==> config.mk <==
export PLATFORM = ihp-sg13g2
export DESIGN_NAME = ctrl_unit_flat
export DESIGN_NICKNAME = d
export VERILOG_FILES = /design/src/rtl/ac_pkg.sv /design/src/rtl/ctrl_unit_if.sv /design/src/rtl/ctrl_unit_flag_reg.sv /design/src/rtl/ctrl_unit.sv /design/src/flat_wrapper.sv
export SDC_FILE = /design/constraint.sdc
export NUM_CORES = 1
export LEC_CHECK = 0
export BUFFER_PORTS_ARGS = -buffer_cell sg13g2_buf_4
export CORE_AREA = 20 20 83 86
export DETAILED_ROUTE_END_ITERATION = 12
export DIE_AREA = 0 0 103 106
export PLACE_DENSITY = 0.5
export SLEW_MARGIN = 0
export SYNTH_ARGS = -nofsm -noshare
export SYNTH_HDL_FRONTEND = slang
export SYNTH_HIERARCHICAL = 1
export SYNTH_SLANG_ARGS = --single-unit
==> constraint.sdc <==
create_clock -name clk_i -period 2.6 [get_ports clk_i]
set_clock_uncertainty 0.15 [all_clocks]
set_input_delay 0.52 -clock clk_i [delete_from_list [all_inputs] [get_ports clk_i]]
set_output_delay 0.52 -clock clk_i [all_outputs]
set_load 0.05 [all_outputs]
==> src/rtl/ac_pkg.sv <==
// ---------------------------------------------------------------------------
// ac_pkg -- shared definitions for the accumulator CPU.
//
// Holds the opcode map, the control FSM state encoding, the flag bit
// positions and small decode helpers. The control unit, branch logic and
// ALU all import this package, so the encodings here are the single source
// of truth for the whole datapath.
// ---------------------------------------------------------------------------
package ac_pkg;

    localparam int OP_W   = 3;
    localparam int FLAG_W = 2;
    localparam int INSTR_W = 8;

    // Bit positions inside the flag vector.
    localparam int FLAG_Z = 0;
    localparam int FLAG_C = 1;

    typedef enum logic [OP_W-1:0] {
        OP_ADD = 3'b000,
        OP_SUB = 3'b001,
        OP_LDA = 3'b010,
        OP_STA = 3'b011,
        OP_JMP = 3'b100,
        OP_JZ  = 3'b101,
        OP_JC  = 3'b110,
        OP_HLT = 3'b111
    } opcode_e;

    typedef enum logic [2:0] {
        ST_FETCH  = 3'd0,
        ST_DECODE = 3'd1,
        ST_MEM_RD = 3'd2,
        ST_MEM_WR = 3'd3,
        ST_JUMP   = 3'd4,
        ST_HALT   = 3'd5
    } state_e;

    // State entered after DECODE for a given opcode.
    function automatic state_e decode_target(input opcode_e op);
        state_e target;
        case (op)
            OP_ADD, OP_SUB, OP_LDA: target = ST_MEM_RD;
            OP_STA:                 target = ST_MEM_WR;
            OP_JMP, OP_JZ, OP_JC:   target = ST_JUMP;
            default:                target = ST_HALT;
        endcase
        return target;
    endfunction

    // ADD/SUB produce both Z and C; LDA produces only Z.
    function automatic logic updates_carry(input opcode_e op);
        return (op == OP_ADD) || (op == OP_SUB);
    endfunction

    function automatic logic updates_zero(input opcode_e op);
        return (op == OP_ADD) || (op == OP_SUB) || (op == OP_LDA);
    endfunction

endpackage

==> src/rtl/ctrl_unit_if.sv <==
// ---------------------------------------------------------------------------
// ctrl_unit_if -- bundle between the control unit and the rest of the CPU.
//
// Inputs to the control unit (driven by memory / IR / ALU):
//   instr_i[7:0]  instruction word, opcode in [7:5]
//   mem_ready_i   memory completes the current access this cycle
//   alu_zero_i    ALU result zero
//   alu_carry_i   ALU carry/borrow out
// Outputs of the control unit:
//   op_o[2:0]     registered opcode of the current instruction
//   flags_o[1:0]  registered flags, [0]=Z, [1]=C
//   ctrl_jmp_o    branch-evaluate strobe
//   mem_rd_o, mem_we_o, addr_sel_o
//   ir_load_o, pc_inc_o, acc_load_o
//   halt_o
// The master modport is the control unit; the slave modport is the datapath.
// ---------------------------------------------------------------------------
interface ctrl_unit_if;

    logic [7:0] instr_i;
    logic       mem_ready_i;
    logic       alu_zero_i;
    logic       alu_carry_i;

    logic [2:0] op_o;
    logic [1:0] flags_o;
    logic       ctrl_jmp_o;
    logic       mem_rd_o;
    logic       mem_we_o;
    logic       addr_sel_o;
    logic       ir_load_o;
    logic       pc_inc_o;
    logic       acc_load_o;
    logic       halt_o;

    modport master (
        input  instr_i, mem_ready_i, alu_zero_i, alu_carry_i,
        output op_o, flags_o, ctrl_jmp_o, mem_rd_o, mem_we_o, addr_sel_o,
               ir_load_o, pc_inc_o, acc_load_o, halt_o
    );

    modport slave (
        output instr_i, mem_ready_i, alu_zero_i, alu_carry_i,
        input  op_o, flags_o, ctrl_jmp_o, mem_rd_o, mem_we_o, addr_sel_o,
               ir_load_o, pc_inc_o, acc_load_o, halt_o
    );

endinterface

==> src/rtl/ctrl_unit_flag_reg.sv <==
// ---------------------------------------------------------------------------
// flag_reg -- two-bit processor status register.
//
// Ports:
//   clk_i   system clock
//   rst_ni  asynchronous active-low reset, clears both flags
//   z_load  load enable for Z (bit 0)
//   c_load  load enable for C (bit 1)
//   z_in    new Z value
//   c_in    new C value
//   flags   registered flags, [0]=Z, [1]=C
// Each bit has its own enable so an instruction can update Z while the
// previous C is retained.
// ---------------------------------------------------------------------------
module flag_reg
    import ac_pkg::*;
(
    input  logic              clk_i,
    input  logic              rst_ni,
    input  logic              z_load,
    input  logic              c_load,
    input  logic              z_in,
    input  logic              c_in,
    output logic [FLAG_W-1:0] flags
);

    logic [FLAG_W-1:0] load_vec;
    logic [FLAG_W-1:0] data_vec;
    logic [FLAG_W-1:0] flags_reg;

    always_comb begin
        load_vec         = '0;
        data_vec         = '0;
        load_vec[FLAG_Z] = z_load;
        load_vec[FLAG_C] = c_load;
        data_vec[FLAG_Z] = z_in;
        data_vec[FLAG_C] = c_in;
    end

    generate
        for (genvar gi = 0; gi < FLAG_W; gi++) begin : g_flag_bit
            always_ff @(posedge clk_i or negedge rst_ni) begin
                if (!rst_ni) begin
                    flags_reg[gi] <= 1'b0;
                end else if (load_vec[gi]) begin
                    flags_reg[gi] <= data_vec[gi];
                end
            end
        end
    endgenerate

    assign flags = flags_reg;

endmodule

==> src/rtl/ctrl_unit.sv <==
// ---------------------------------------------------------------------------
// ctrl_unit -- multi-cycle control FSM of the accumulator CPU.
//
// Ports:
//   clk_i   system clock, all state changes on the rising edge
//   rst_ni  asynchronous active-low reset
//   bus     ctrl_unit_if.master: instruction, memory handshake and ALU
//           status in; opcode, flags and datapath strobes out
//
// Instruction flow: FETCH -> DECODE -> {MEM_RD | MEM_WR | JUMP | HALT}
// -> FETCH. Each memory wait cycle stretches FETCH/MEM_RD/MEM_WR by one.
// Strobes are decoded from the current state (plus mem_ready where an
// access completes), so they are valid in the same cycle as the state.
// ---------------------------------------------------------------------------
module ctrl_unit
    import ac_pkg::*;
(
    input  logic         clk_i,
    input  logic         rst_ni,
    ctrl_unit_if.master  bus
);

    state_e     state_reg;
    state_e     state_next;
    opcode_e    op_reg;
    opcode_e    op_next;
    opcode_e    instr_op;

    // Cleared by reset and set on the first clock edge afterwards. While
    // clear, every strobe is held low: without it the reset state (FETCH)
    // would present mem_rd during reset.
    logic       active_reg;

    logic       mem_rd;
    logic       mem_we;
    logic       addr_sel;
    logic       ir_load;
    logic       pc_inc;
    logic       acc_load;
    logic       ctrl_jmp;
    logic       halt;
    logic       z_load;
    logic       c_load;
    logic [FLAG_W-1:0] flags;

    assign instr_op = opcode_e'(bus.instr_i[7:5]);

    // ---------------------------------------------------------------- state
    always_ff @(posedge clk_i or negedge rst_ni) begin
        if (!rst_ni) begin
            state_reg  <= ST_FETCH;
            op_reg     <= OP_ADD;
            active_reg <= 1'b0;
        end else begin
            state_reg  <= state_next;
            op_reg     <= op_next;
            active_reg <= 1'b1;
        end
    end

    // ------------------------------------------------ next state / outputs
    always_comb begin
        state_next = state_reg;
        op_next    = op_reg;
        mem_rd     = 1'b0;
        mem_we     = 1'b0;
        addr_sel   = 1'b0;
        ir_load    = 1'b0;
        pc_inc     = 1'b0;
        acc_load   = 1'b0;
        ctrl_jmp   = 1'b0;
        halt       = 1'b0;
        z_load     = 1'b0;
        c_load     = 1'b0;

        if (active_reg) begin
            case (state_reg)
                ST_FETCH: begin
                    mem_rd = 1'b1;
                    if (bus.mem_ready_i) begin
                        ir_load    = 1'b1;
                        pc_inc     = 1'b1;
                        state_next = ST_DECODE;
                    end
                end

                // mem_ready is deliberately not looked at here.
                ST_DECODE: begin
                    op_next    = instr_op;
                    state_next = decode_target(instr_op);
                end

                // Flags are captured only on the completing edge, using the
                // opcode latched in DECODE.
                ST_MEM_RD: begin
                    mem_rd   = 1'b1;
                    addr_sel = 1'b1;
                    if (bus.mem_ready_i) begin
                        acc_load   = 1'b1;
                        z_load     = updates_zero(op_reg);
                        c_load     = updates_carry(op_reg);
                        state_next = ST_FETCH;
                    end
                end

                ST_MEM_WR: begin
                    mem_we   = 1'b1;
                    addr_sel = 1'b1;
                    if (bus.mem_ready_i) begin
                        state_next = ST_FETCH;
                    end
                end

                // One-cycle strobe; the branch logic decides from op_o and
                // flags_o, which both stay stable through this state.
                ST_JUMP: begin
                    ctrl_jmp   = 1'b1;
                    state_next = ST_FETCH;
                end

                ST_HALT: begin
                    halt       = 1'b1;
                    state_next = ST_HALT;
                end

                // Unused encodings recover to a clean fetch.
                default: begin
                    state_next = ST_FETCH;
                end
            endcase
        end
    end

    // ---------------------------------------------------------------- flags
    flag_reg u_flag_reg (
        .clk_i  (clk_i),
        .rst_ni (rst_ni),
        .z_load (z_load),
        .c_load (c_load),
        .z_in   (bus.alu_zero_i),
        .c_in   (bus.alu_carry_i),
        .flags  (flags)
    );

    // -------------------------------------------------------------- outputs
    assign bus.op_o       = op_reg;
    assign bus.flags_o    = flags;
    assign bus.mem_rd_o   = mem_rd;
    assign bus.mem_we_o   = mem_we;
    assign bus.addr_sel_o = addr_sel;
    assign bus.ir_load_o  = ir_load;
    assign bus.pc_inc_o   = pc_inc;
    assign bus.acc_load_o = acc_load;
    assign bus.ctrl_jmp_o = ctrl_jmp;
    assign bus.halt_o     = halt;

endmodule

==> src/flat_wrapper.sv <==
// flat-port wrapper written by rule: the top's interface ports become plain ports
module ctrl_unit_flat import ac_pkg::*;
  (clk_i, rst_ni, bus_instr_i, bus_mem_ready_i, bus_alu_zero_i, bus_alu_carry_i, bus_op_o, bus_flags_o, bus_ctrl_jmp_o, bus_mem_rd_o, bus_mem_we_o, bus_addr_sel_o, bus_ir_load_o, bus_pc_inc_o, bus_acc_load_o, bus_halt_o);
  ctrl_unit_if bus_i ();
  input  logic clk_i;
  input  logic rst_ni;
  input wire logic [$bits(bus_i.instr_i)-1:0] bus_instr_i;
  input wire logic [$bits(bus_i.mem_ready_i)-1:0] bus_mem_ready_i;
  input wire logic [$bits(bus_i.alu_zero_i)-1:0] bus_alu_zero_i;
  input wire logic [$bits(bus_i.alu_carry_i)-1:0] bus_alu_carry_i;
  output wire logic [$bits(bus_i.op_o)-1:0] bus_op_o;
  output wire logic [$bits(bus_i.flags_o)-1:0] bus_flags_o;
  output wire logic [$bits(bus_i.ctrl_jmp_o)-1:0] bus_ctrl_jmp_o;
  output wire logic [$bits(bus_i.mem_rd_o)-1:0] bus_mem_rd_o;
  output wire logic [$bits(bus_i.mem_we_o)-1:0] bus_mem_we_o;
  output wire logic [$bits(bus_i.addr_sel_o)-1:0] bus_addr_sel_o;
  output wire logic [$bits(bus_i.ir_load_o)-1:0] bus_ir_load_o;
  output wire logic [$bits(bus_i.pc_inc_o)-1:0] bus_pc_inc_o;
  output wire logic [$bits(bus_i.acc_load_o)-1:0] bus_acc_load_o;
  output wire logic [$bits(bus_i.halt_o)-1:0] bus_halt_o;
  assign bus_i.instr_i = bus_instr_i;
  assign bus_i.mem_ready_i = bus_mem_ready_i;
  assign bus_i.alu_zero_i = bus_alu_zero_i;
  assign bus_i.alu_carry_i = bus_alu_carry_i;
  assign bus_op_o = bus_i.op_o;
  assign bus_flags_o = bus_i.flags_o;
  assign bus_ctrl_jmp_o = bus_i.ctrl_jmp_o;
  assign bus_mem_rd_o = bus_i.mem_rd_o;
  assign bus_mem_we_o = bus_i.mem_we_o;
  assign bus_addr_sel_o = bus_i.addr_sel_o;
  assign bus_ir_load_o = bus_i.ir_load_o;
  assign bus_pc_inc_o = bus_i.pc_inc_o;
  assign bus_acc_load_o = bus_i.acc_load_o;
  assign bus_halt_o = bus_i.halt_o;
  ctrl_unit u_core (.clk_i(clk_i), .rst_ni(rst_ni), .bus(bus_i));
endmodule
==> impl_metrics.py, run 1 <==
metrics = {
    "synthesis": {
        "netlist_instances": 51,
        "synth_top_area_frac": 0.500,
        "ys_types": 22,
        "avgSynthCellArea_sq_um": 17.3,
        "synth_fp_nets": 64,
        "synthMuxAreaShare": 0.103,
        "yosysWarnings": 5,
        "synth.yosys.seq_area_share": 0.500,
        "synth_comb_area_leader": "simple AND/OR/NAND/NOR gates",
        "synth_area_sq_um": 882,
        "synth_top_cell_by_area": "dfrbpq_1",
        "synthXorXnorAreaFrac": 0,
        "yosys.area_share.simple": 0.251,
        "ys_ff_latch": 9,
        "synth_compound_area_frac": 0.0740,
        "synthTopCellsByArea": "dfrbpq_1, mux2_1, nor2b_1",
    },
    "setup_path": {
        "end_kind": "primary output",
        "crit_arrival_ns": 1.09,
        "start_kind": "input port",
        "crit_type": "in2out",
        "crit_required_ns": 1.93,
        "cp_max_fo": 4,
    },
    "clocking": {
        "clk_pin_slew_ns": 0.05,
        "insertion_delay_ns": 0.15,
        "cts_sinks": 9,
        "clock_path_buffers": 2,
        "ctsHoldBuffers": 0,
        "htree_levels": 1,
        "cts_tree": "done",
        "postCtsSetupBuffers": 0,
        "clockRootBuffer": "buf_2",
        "numCtsBuffers": 3,
        "cts_resized": 0,
    },
    "grt": {
        "antenna_found_initial": 0,
        "overflow": 0,
        "grt_pass1_wl_mm": 2.75,
        "grt_pass1_vias": 429,
        "grt_max_degree": 9,
        "grt.total_usage": 0.0234,
    },
    "detailed_routing": {
        "first_pass_iters": 2,
        "drtIter0Drc": 12,
        "viasPerCell": 5.29,
        "wl_mm": 1.73,
        "avgRoutedWirePerCell_um": 23.1,
        "wl_metal4_um": 0,
        "routed-wl-metal3_um": 689,
        "top_layer": "Metal3",
        "drc": 0,
        "drt-metal2-wl_mm": 1.04,
        "vias": 397,
        "ant_nets": 0,
    },
    "sta": {
        "maxSlewHeadroom": 0.913,
        "layout_min_cycle_time_ns": 1.76,
        "setup-tns-final_ns": 0,
        "hold_viol": 0,
        "drv_fanout": 0,
        "fin_crit_sh": 0.676,
        "setup_viol": 0,
        "rsz0062_at_grt": "false",
        "fmax_ghz": 0.569,
        "worst_pin_slew_ns": 0.219,
        "slew_viol_final": 0,
        "whs_ns": 0.181,
    },
    "die": {
        "std_cell_rows": 16,
        "initial_utilization": 0.234,
        "die-area_sq_um": 10900,
        "taps": 0,
        "io_pins": 26,
        "chipWidth_um": 103,
        "core_area_sq_um": 3770,
        "die_h_um": 106,
    },
    "layout": {
        "drive_above_1_share": 0.333,
        "synthToLayoutAreaGrowth_pct": 34.6,
        "multi_input_comb_area_sq_um": 377,
        "nNetsFinal": 89,
        "diodes": 0,
        "register_area_sq_um": 441,
        "fillers": 260,
    },
    "placed_design": {
        "globalplace.congestion": 0.492,
        "numPortBuffers": 20,
        "place_hpwl_mm": 1.50,
    },
    "power_and_ir_drop": {
        "vdd_drop_max_mv": 2.81,
        "p_per_area_nw_per_um2": 531,
        "leakagePower_nw": 167,
    },
    "job": {
        "drv_cap": 0,
    },
    "hold_path": {
        "hp-class": "reg2reg",
    },
    "outcome": {
        "status": "complete, no violations",
    },
}
==> logic make-up after synthesis <==
kind of cell | count (synthesis)
other cells | 1
mux | 5
flops | 9
compound gates | 6
simple gates | 24
buf+inv | 6
==> layout by cell type, fill, tap and decap left out, types with 3 or more instances in the layout <==
master and instances:
and2_1 4, nor2_1 3, inv_1 4, nor2b_1 7
dfrbpq_1 9, nand2_1 3, a22oi_1 3, buf_4 20
mux2_1 5, buf_2 3, buf_1 3
==> path summary, 6_finish.rpt <==
path,startpoint,to,slack (ns),depth (start not counted)
max reg2reg,u_core/active_reg,u_core/u_flag_reg/flags[0],1.44,4
min reg2reg,u_core/u_flag_reg/flags[1],u_core/u_flag_reg/flags[1],0.18,1
min in group asynchronous,rst_ni,u_core/state_reg[2],0.38,1
min,u_core/u_flag_reg/flags[1],u_core/u_flag_reg/flags[1],0.18,1
max in group asynchronous,rst_ni,u_core/bus.op_o[1],1.64,2
max,bus_mem_ready_i,bus_ir_load_o,0.84,5
==> routing by layer <==
metal | global-route usage | up-vias
Metal5 | 0 | -
Metal4 | 0 | 0
Metal3 | 0.0375 | 0
Metal2 | 0.0593 | 170
Metal1 | - | 227
==> critical path, cell delays in order <==
cell	delay [ns]
buf_4	0.07
nor2b_1	0.16
nand2_1	0.08
nor2_1	0.10
buf_4	0.16
==> power by group <==
group	internal [W]	total, W	switching, W
logic	0.000118	0.000280	0.000162
clock network	0.0000240	0.0000529	0.0000287
registers	0.000265	0.000296	0.0000317
==> synth_stat cells (all sizes together) <==
master  number
a221oi       1
a22oi        3
buf          3
mux2         5
dfrbpq       9
inv          3
o21ai        1
nand2        3
nor2b        8
and2         4
tiehi        1
nand4        1
and3         2
nor4         1
nand3        1
nor2         3
nand2b       1
a21oi        1
==> cell type report <==
type,instances,share of cell area
sequential,9,0.372
multi-input combinational,35,0.318
timing repair buffer,23,0.263
clock buffer,3,0.0229
inverter,3,0.0138
tie,1,0.00612
clock inverter,1,0.00459
==> through the flow <==
stage               setup slack [ns]  instances   util  power (W)  cell area, sq um
global placement               0.817         71  0.306   0.000584              1150
detailed placement             0.827         71  0.306   0.000584              1150
CTS                            0.823         75  0.314   0.000638              1190
finish                         0.842         75  0.314   0.000630              1190
floorplan                      0.570         51      -   0.000497               882
global route                   0.777         75  0.314   0.000665              1190
(Power assumes the default switching activity.)
==> run 2, diff against run 1 <==
--- a/config.mk
+++ b/config.mk
@@ -9,7 +9,7 @@
 export CORE_AREA = 20 20 83 86
 export DETAILED_ROUTE_END_ITERATION = 12
 export DIE_AREA = 0 0 103 106
-export PLACE_DENSITY = 0.5
+export PLACE_DENSITY = 0.51
 export SLEW_MARGIN = 0
 export SYNTH_ARGS = -nofsm -noshare
 export SYNTH_HDL_FRONTEND = slang
==> constraint.sdc (replaced) <==
create_clock -name clk_i -period 1.6 [get_ports clk_i]
set_clock_uncertainty 0.15 [all_clocks]
set_input_delay 0.32 -clock clk_i [delete_from_list [all_inputs] [get_ports clk_i]]
set_output_delay 0.32 -clock clk_i [all_outputs]
set_load 0.05 [all_outputs]
==> impl_metrics.py, run 2 (synthesis gave the netlist of run 1 again) <==
metrics = {
    "clocking": {
        "htree_levels": 1,
        "postCtsSetupBuffers": 0,
        "cts_sinks": 9,
        "ctsHoldBuffers": 0,
        "clockRootBuffer": "buf_2",
        "cts_tree": "done",
        "cts_resized": 0,
        "insertion_delay_ns": 0.15,
        "numCtsBuffers": 3,
        "clk_pin_slew_ns": 0.05,
        "clock_path_buffers": 2,
    },
    "sta": {
        "setup_viol": 0,
        "drv_fanout": 0,
        "fin_crit_sh": 0.902,
        "setup-tns-final_ns": 0,
        "rsz0062_at_grt": "false",
        "fmax_ghz": 0.693,
        "slew_viol_final": 0,
        "maxSlewHeadroom": 0.922,
        "hold_viol": 0,
        "worst_pin_slew_ns": 0.196,
        "setup_slack_ns": 0.157,
        "layout_min_cycle_time_ns": 1.44,
    },
    "placed_design": {
        "place_hpwl_mm": 1.49,
        "pre_cts_ws_ns": 0.266,
        "globalplace.congestion": 0.494,
        "place_area_sq_um": 1160,
        "numPortBuffers": 20,
    },
    "grt": {
        "use_metal2": 0.0589,
        "grt.total_usage": 0.0232,
        "grt_max_degree": 9,
        "grtUsagemetal3": 0.0372,
        "grt_use_metal4": 0,
        "grt_pass1_vias": 407,
        "grt_pass1_wl_mm": 2.66,
        "overflow": 0,
        "busiest_layer": "Metal2",
        "antenna_found_initial": 0,
    },
    "hold_path": {
        "hp-class": "reg2reg",
    },
    "layout": {
        "fillers": 262,
        "mostFrequentLayoutCell": "buf_4",
        "utilization": 0.315,
        "synthToLayoutAreaGrowth_pct": 35.0,
        "nNetsFinal": 89,
        "drive_above_1_share": 0.347,
        "diodes": 0,
        "design_area_sq_um": 1190,
        "final_cell_mix": "buf_4, dfrbpq_1, nor2b_1",
    },
    "detailed_routing": {
        "wl_mm": 1.76,
        "drtIter0Drc": 18,
        "viasPerCell": 5.09,
        "avgRoutedWirePerCell_um": 23.4,
        "first_pass_iters": 4,
        "drc": 0,
        "ant_nets": 0,
        "vias": 382,
    },
    "setup_path": {
        "crit_type": "reg2out",
        "crit_required_ns": 1.13,
        "start_kind": "flip-flop",
        "cp_max_fo": 6,
        "end_kind": "primary output",
        "crit_arrival_ns": 0.97,
    },
    "job": {
        "drv_cap": 0,
    },
    "die": {
        "taps": 0,
        "core_area_sq_um": 3770,
        "std_cell_rows": 16,
        "chipWidth_um": 103,
        "initial_utilization": 0.234,
        "die_h_um": 106,
        "die-area_sq_um": 10900,
        "io_pins": 26,
    },
    "power_and_ir_drop": {
        "p_comb_frac": 0.440,
        "leakagePower_nw": 167,
        "total_power_w": 0.00102,
        "p_int_w": 0.000662,
        "power_frac_seq": 0.479,
        "p_per_area_nw_per_um2": 860,
        "switchingPower_w": 0.000361,
        "switching_share": 0.353,
        "power.share.clock": 0.082,
        "vdd_drop_max_mv": 1.71,
    },
    "outcome": {
        "status": "complete, no violations",
    },
}
[run 2: layer usage]
metal / vias to the layer above / share of wire / routed length [um]
Metal1: 225 / - / -
Metal2: 157 / 0.58 / 1020
Metal3: 0 / 0.42 / 742
Metal4: 0 / 0 / 0
Metal5: - / 0 / 0
[run 2: stage by stage]
step / instances / hold slack [ns]
2_1_floorplan: 51 / 0.154
3_3_place_gp: 71 / 0.162
3_5_place_dp: 71 / 0.162
4_1_cts: 75 / 0.181
5_1_grt: 75 / 0.179
6_report: 75 / 0.176
[run 2: area by class of cell]
cell class                      instances  area (sq um)  share of cell area
Sequential cell                         9           441               0.370
Multi-Input combinational cell         35           381               0.320
Timing Repair Buffer                   23           312               0.262
Clock buffer                            3          27.2              0.0229
Inverter                                3          16.3              0.0137
Tie cell                                1          7.26             0.00610
Clock inverter                          1          5.44             0.00457
[run 2: final timing paths]
kind	start	to	slack, ns	cells after the start
worst max-delay path	u_core/active_reg	bus_mem_we_o	0.16	4
worst min-delay path	u_core/u_flag_reg/flags[0]	u_core/u_flag_reg/flags[0]	0.18	1
worst max register to register	u_core/active_reg	u_core/u_flag_reg/flags[0]	0.42	4
worst min register to register	u_core/u_flag_reg/flags[0]	u_core/u_flag_reg/flags[0]	0.18	1
max in group asynchronous	rst_ni	u_core/u_flag_reg/flags[0]	0.85	2
min in group asynchronous	rst_ni	u_core/state_reg[1]	0.19	1
[run 2: worst max-delay path, cell delays in order, from the launching register on]
cell	delay, ns
dfrbpq_1	0.25
nor2b_1	0.21
and2_1	0.15
and2_1	0.10
buf_4	0.12
[run 2: power by group through the flow]
stage,logic (W),clock network (W),registers (W)
3_3_place_gp,0.000454,0,0.000498
6_report,0.000450,0.0000838,0.000490
2_1_floorplan,0.000249,0,0.000562
5_1_grt,0.000477,0.0000972,0.000503
3_5_place_dp,0.000454,0,0.000498
4_1_cts,0.000456,0.0000889,0.000493
==> run 3, diff against run 2 <==
--- a/config.mk
+++ b/config.mk
@@ -7,6 +7,7 @@
 export LEC_CHECK = 0
 export BUFFER_PORTS_ARGS = -buffer_cell sg13g2_buf_4
 export CORE_AREA = 20 20 83 86
+export CTS_BUF_LIST = sg13g2_buf_16
 export DETAILED_ROUTE_END_ITERATION = 12
 export DIE_AREA = 0 0 103 106
 export PLACE_DENSITY = 0.51
==> impl_metrics.py, run 3 (synthesis gave the netlist of run 1 again) <==
metrics = {
    "detailed_routing": {
        "wl_mm": 1.73,
        "wl_metal4_um": 0,
        "vias": 385,
        "routed-wl-metal3_um": 729,
        "drtIter0Drc": 17,
        "ant_nets": 0,
        "viasPerCell": 5.13,
        "drt-metal2-wl_mm": 1.00,
        "first_pass_iters": 4,
        "top_layer": "Metal3",
        "avgRoutedWirePerCell_um": 23.1,
        "drc": 0,
    },
    "sta": {
        "rsz0062_at_grt": "false",
        "fin_crit_sh": 0.871,
        "maxSlewHeadroom": 0.923,
        "layout_min_cycle_time_ns": 1.39,
        "slew_viol_final": 0,
        "worst_pin_slew_ns": 0.193,
        "drv_fanout": 0,
        "hold_viol": 0,
        "setup-tns-final_ns": 0,
        "fmax_ghz": 0.717,
        "setup_slack_ns": 0.206,
        "setup_viol": 0,
    },
    "power_and_ir_drop": {
        "leakagePower_nw": 164,
        "p_per_area_nw_per_um2": 990,
        "vdd_drop_max_mv": 1.56,
    },
    "setup_path": {
        "end_kind": "primary output",
        "crit_type": "reg2out",
        "start_kind": "flip-flop",
        "crit_required_ns": 1.13,
        "cp_max_fo": 6,
        "crit_arrival_ns": 0.92,
    },
    "placed_design": {
        "globalplace.congestion": 0.494,
        "place_hpwl_mm": 1.49,
        "numPortBuffers": 20,
        "pre_cts_ws_ns": 0.266,
    },
    "layout": {
        "nNetsFinal": 89,
        "drive_above_1_share": 0.347,
        "synthToLayoutAreaGrowth_pct": 47.3,
        "final_cell_mix": "buf_4, dfrbpq_1, nor2b_1",
        "mostFrequentLayoutCell": "buf_4",
        "fillers": 252,
        "diodes": 0,
    },
    "clocking": {
        "numCtsBuffers": 3,
        "cts_resized": 0,
        "insertion_delay_ns": 0.12,
        "cts_tree": "done",
        "clock_path_buffers": 2,
        "cts_sinks": 9,
        "ctsHoldBuffers": 0,
        "clk_pin_slew_ns": 0.02,
        "postCtsSetupBuffers": 0,
        "htree_levels": 1,
        "clockRootBuffer": "buf_16",
    },
    "die": {
        "die_h_um": 106,
        "initial_utilization": 0.234,
        "std_cell_rows": 16,
        "taps": 0,
        "io_pins": 26,
        "chipWidth_um": 103,
        "die-area_sq_um": 10900,
        "core_area_sq_um": 3770,
    },
    "job": {
        "drv_cap": 0,
    },
    "grt": {
        "antenna_found_initial": 0,
        "grt_pass1_vias": 410,
        "grt_pass1_wl_mm": 2.63,
        "overflow": 0,
        "grt_max_degree": 9,
        "grt.total_usage": 0.0225,
    },
    "outcome": {
        "status": "complete, no violations",
    },
    "hold_path": {
        "hp-class": "reg2reg",
    },
}
[run 3: worst max-delay path: stages, from the launching register on]
cell,delay [ns]
dfrbpq_1,0.23
nor2b_1,0.21
and2_1,0.15
and2_1,0.10
buf_4,0.12
[run 3: stage by stage]
| stage | util | power (W) | cells | hold slack [ns] | instance area (sq um) |
|---|---|---|---|---|---|
| after floorplan | - | 0.000810 | 51 | 0.154 | 885 |
| after global placement | 0.307 | 0.000952 | 71 | 0.162 | 1160 |
| after detailed placement | 0.307 | 0.000951 | 71 | 0.162 | 1160 |
| after CTS | 0.344 | 0.00130 | 75 | 0.171 | 1300 |
| after global routing | 0.344 | 0.00134 | 75 | 0.188 | 1300 |
| final | 0.344 | 0.00129 | 75 | 0.167 | 1300 |
[run 3: final timing paths]
path	startpoint	end	slack (ns)	depth (start not counted)
min in group asynchronous	rst_ni	u_core/state_reg[1]	0.23	1
worst max-delay path	u_core/active_reg	bus_mem_we_o	0.21	4
worst min register to register	u_core/u_flag_reg/flags[0]	u_core/u_flag_reg/flags[0]	0.17	1
max in group asynchronous	rst_ni	u_core/bus.op_o[1]	0.82	2
worst max register to register	u_core/active_reg	u_core/u_flag_reg/flags[0]	0.42	4
worst min-delay path	u_core/u_flag_reg/flags[0]	u_core/u_flag_reg/flags[0]	0.17	1
[run 3: power by group]
group	internal, W	switching, W	total, W
Clock	0.000274	0.0000699	0.000344
Combinational	0.000193	0.000257	0.000450
Sequential	0.000433	0.0000595	0.000493
Total	0.000900	0.000387	0.00129
[run 3: metal layers]
layer,GRT usage,up-vias
Metal1,-,226
Metal2,0.0570,159
Metal3,0.0362,0
Metal4,0,0
Metal5,0,-
[run 3: cell type report]
cell class / instances / area (sq um) / area share
Clock inverter: 1 / 5.44 / 0.00419
Multi-Input combinational cell: 35 / 381 / 0.293
Sequential cell: 9 / 441 / 0.339
Tie cell: 1 / 7.26 / 0.00559
Timing Repair Buffer: 23 / 312 / 0.240
Clock buffer: 3 / 136 / 0.105
Inverter: 3 / 16.3 / 0.0126
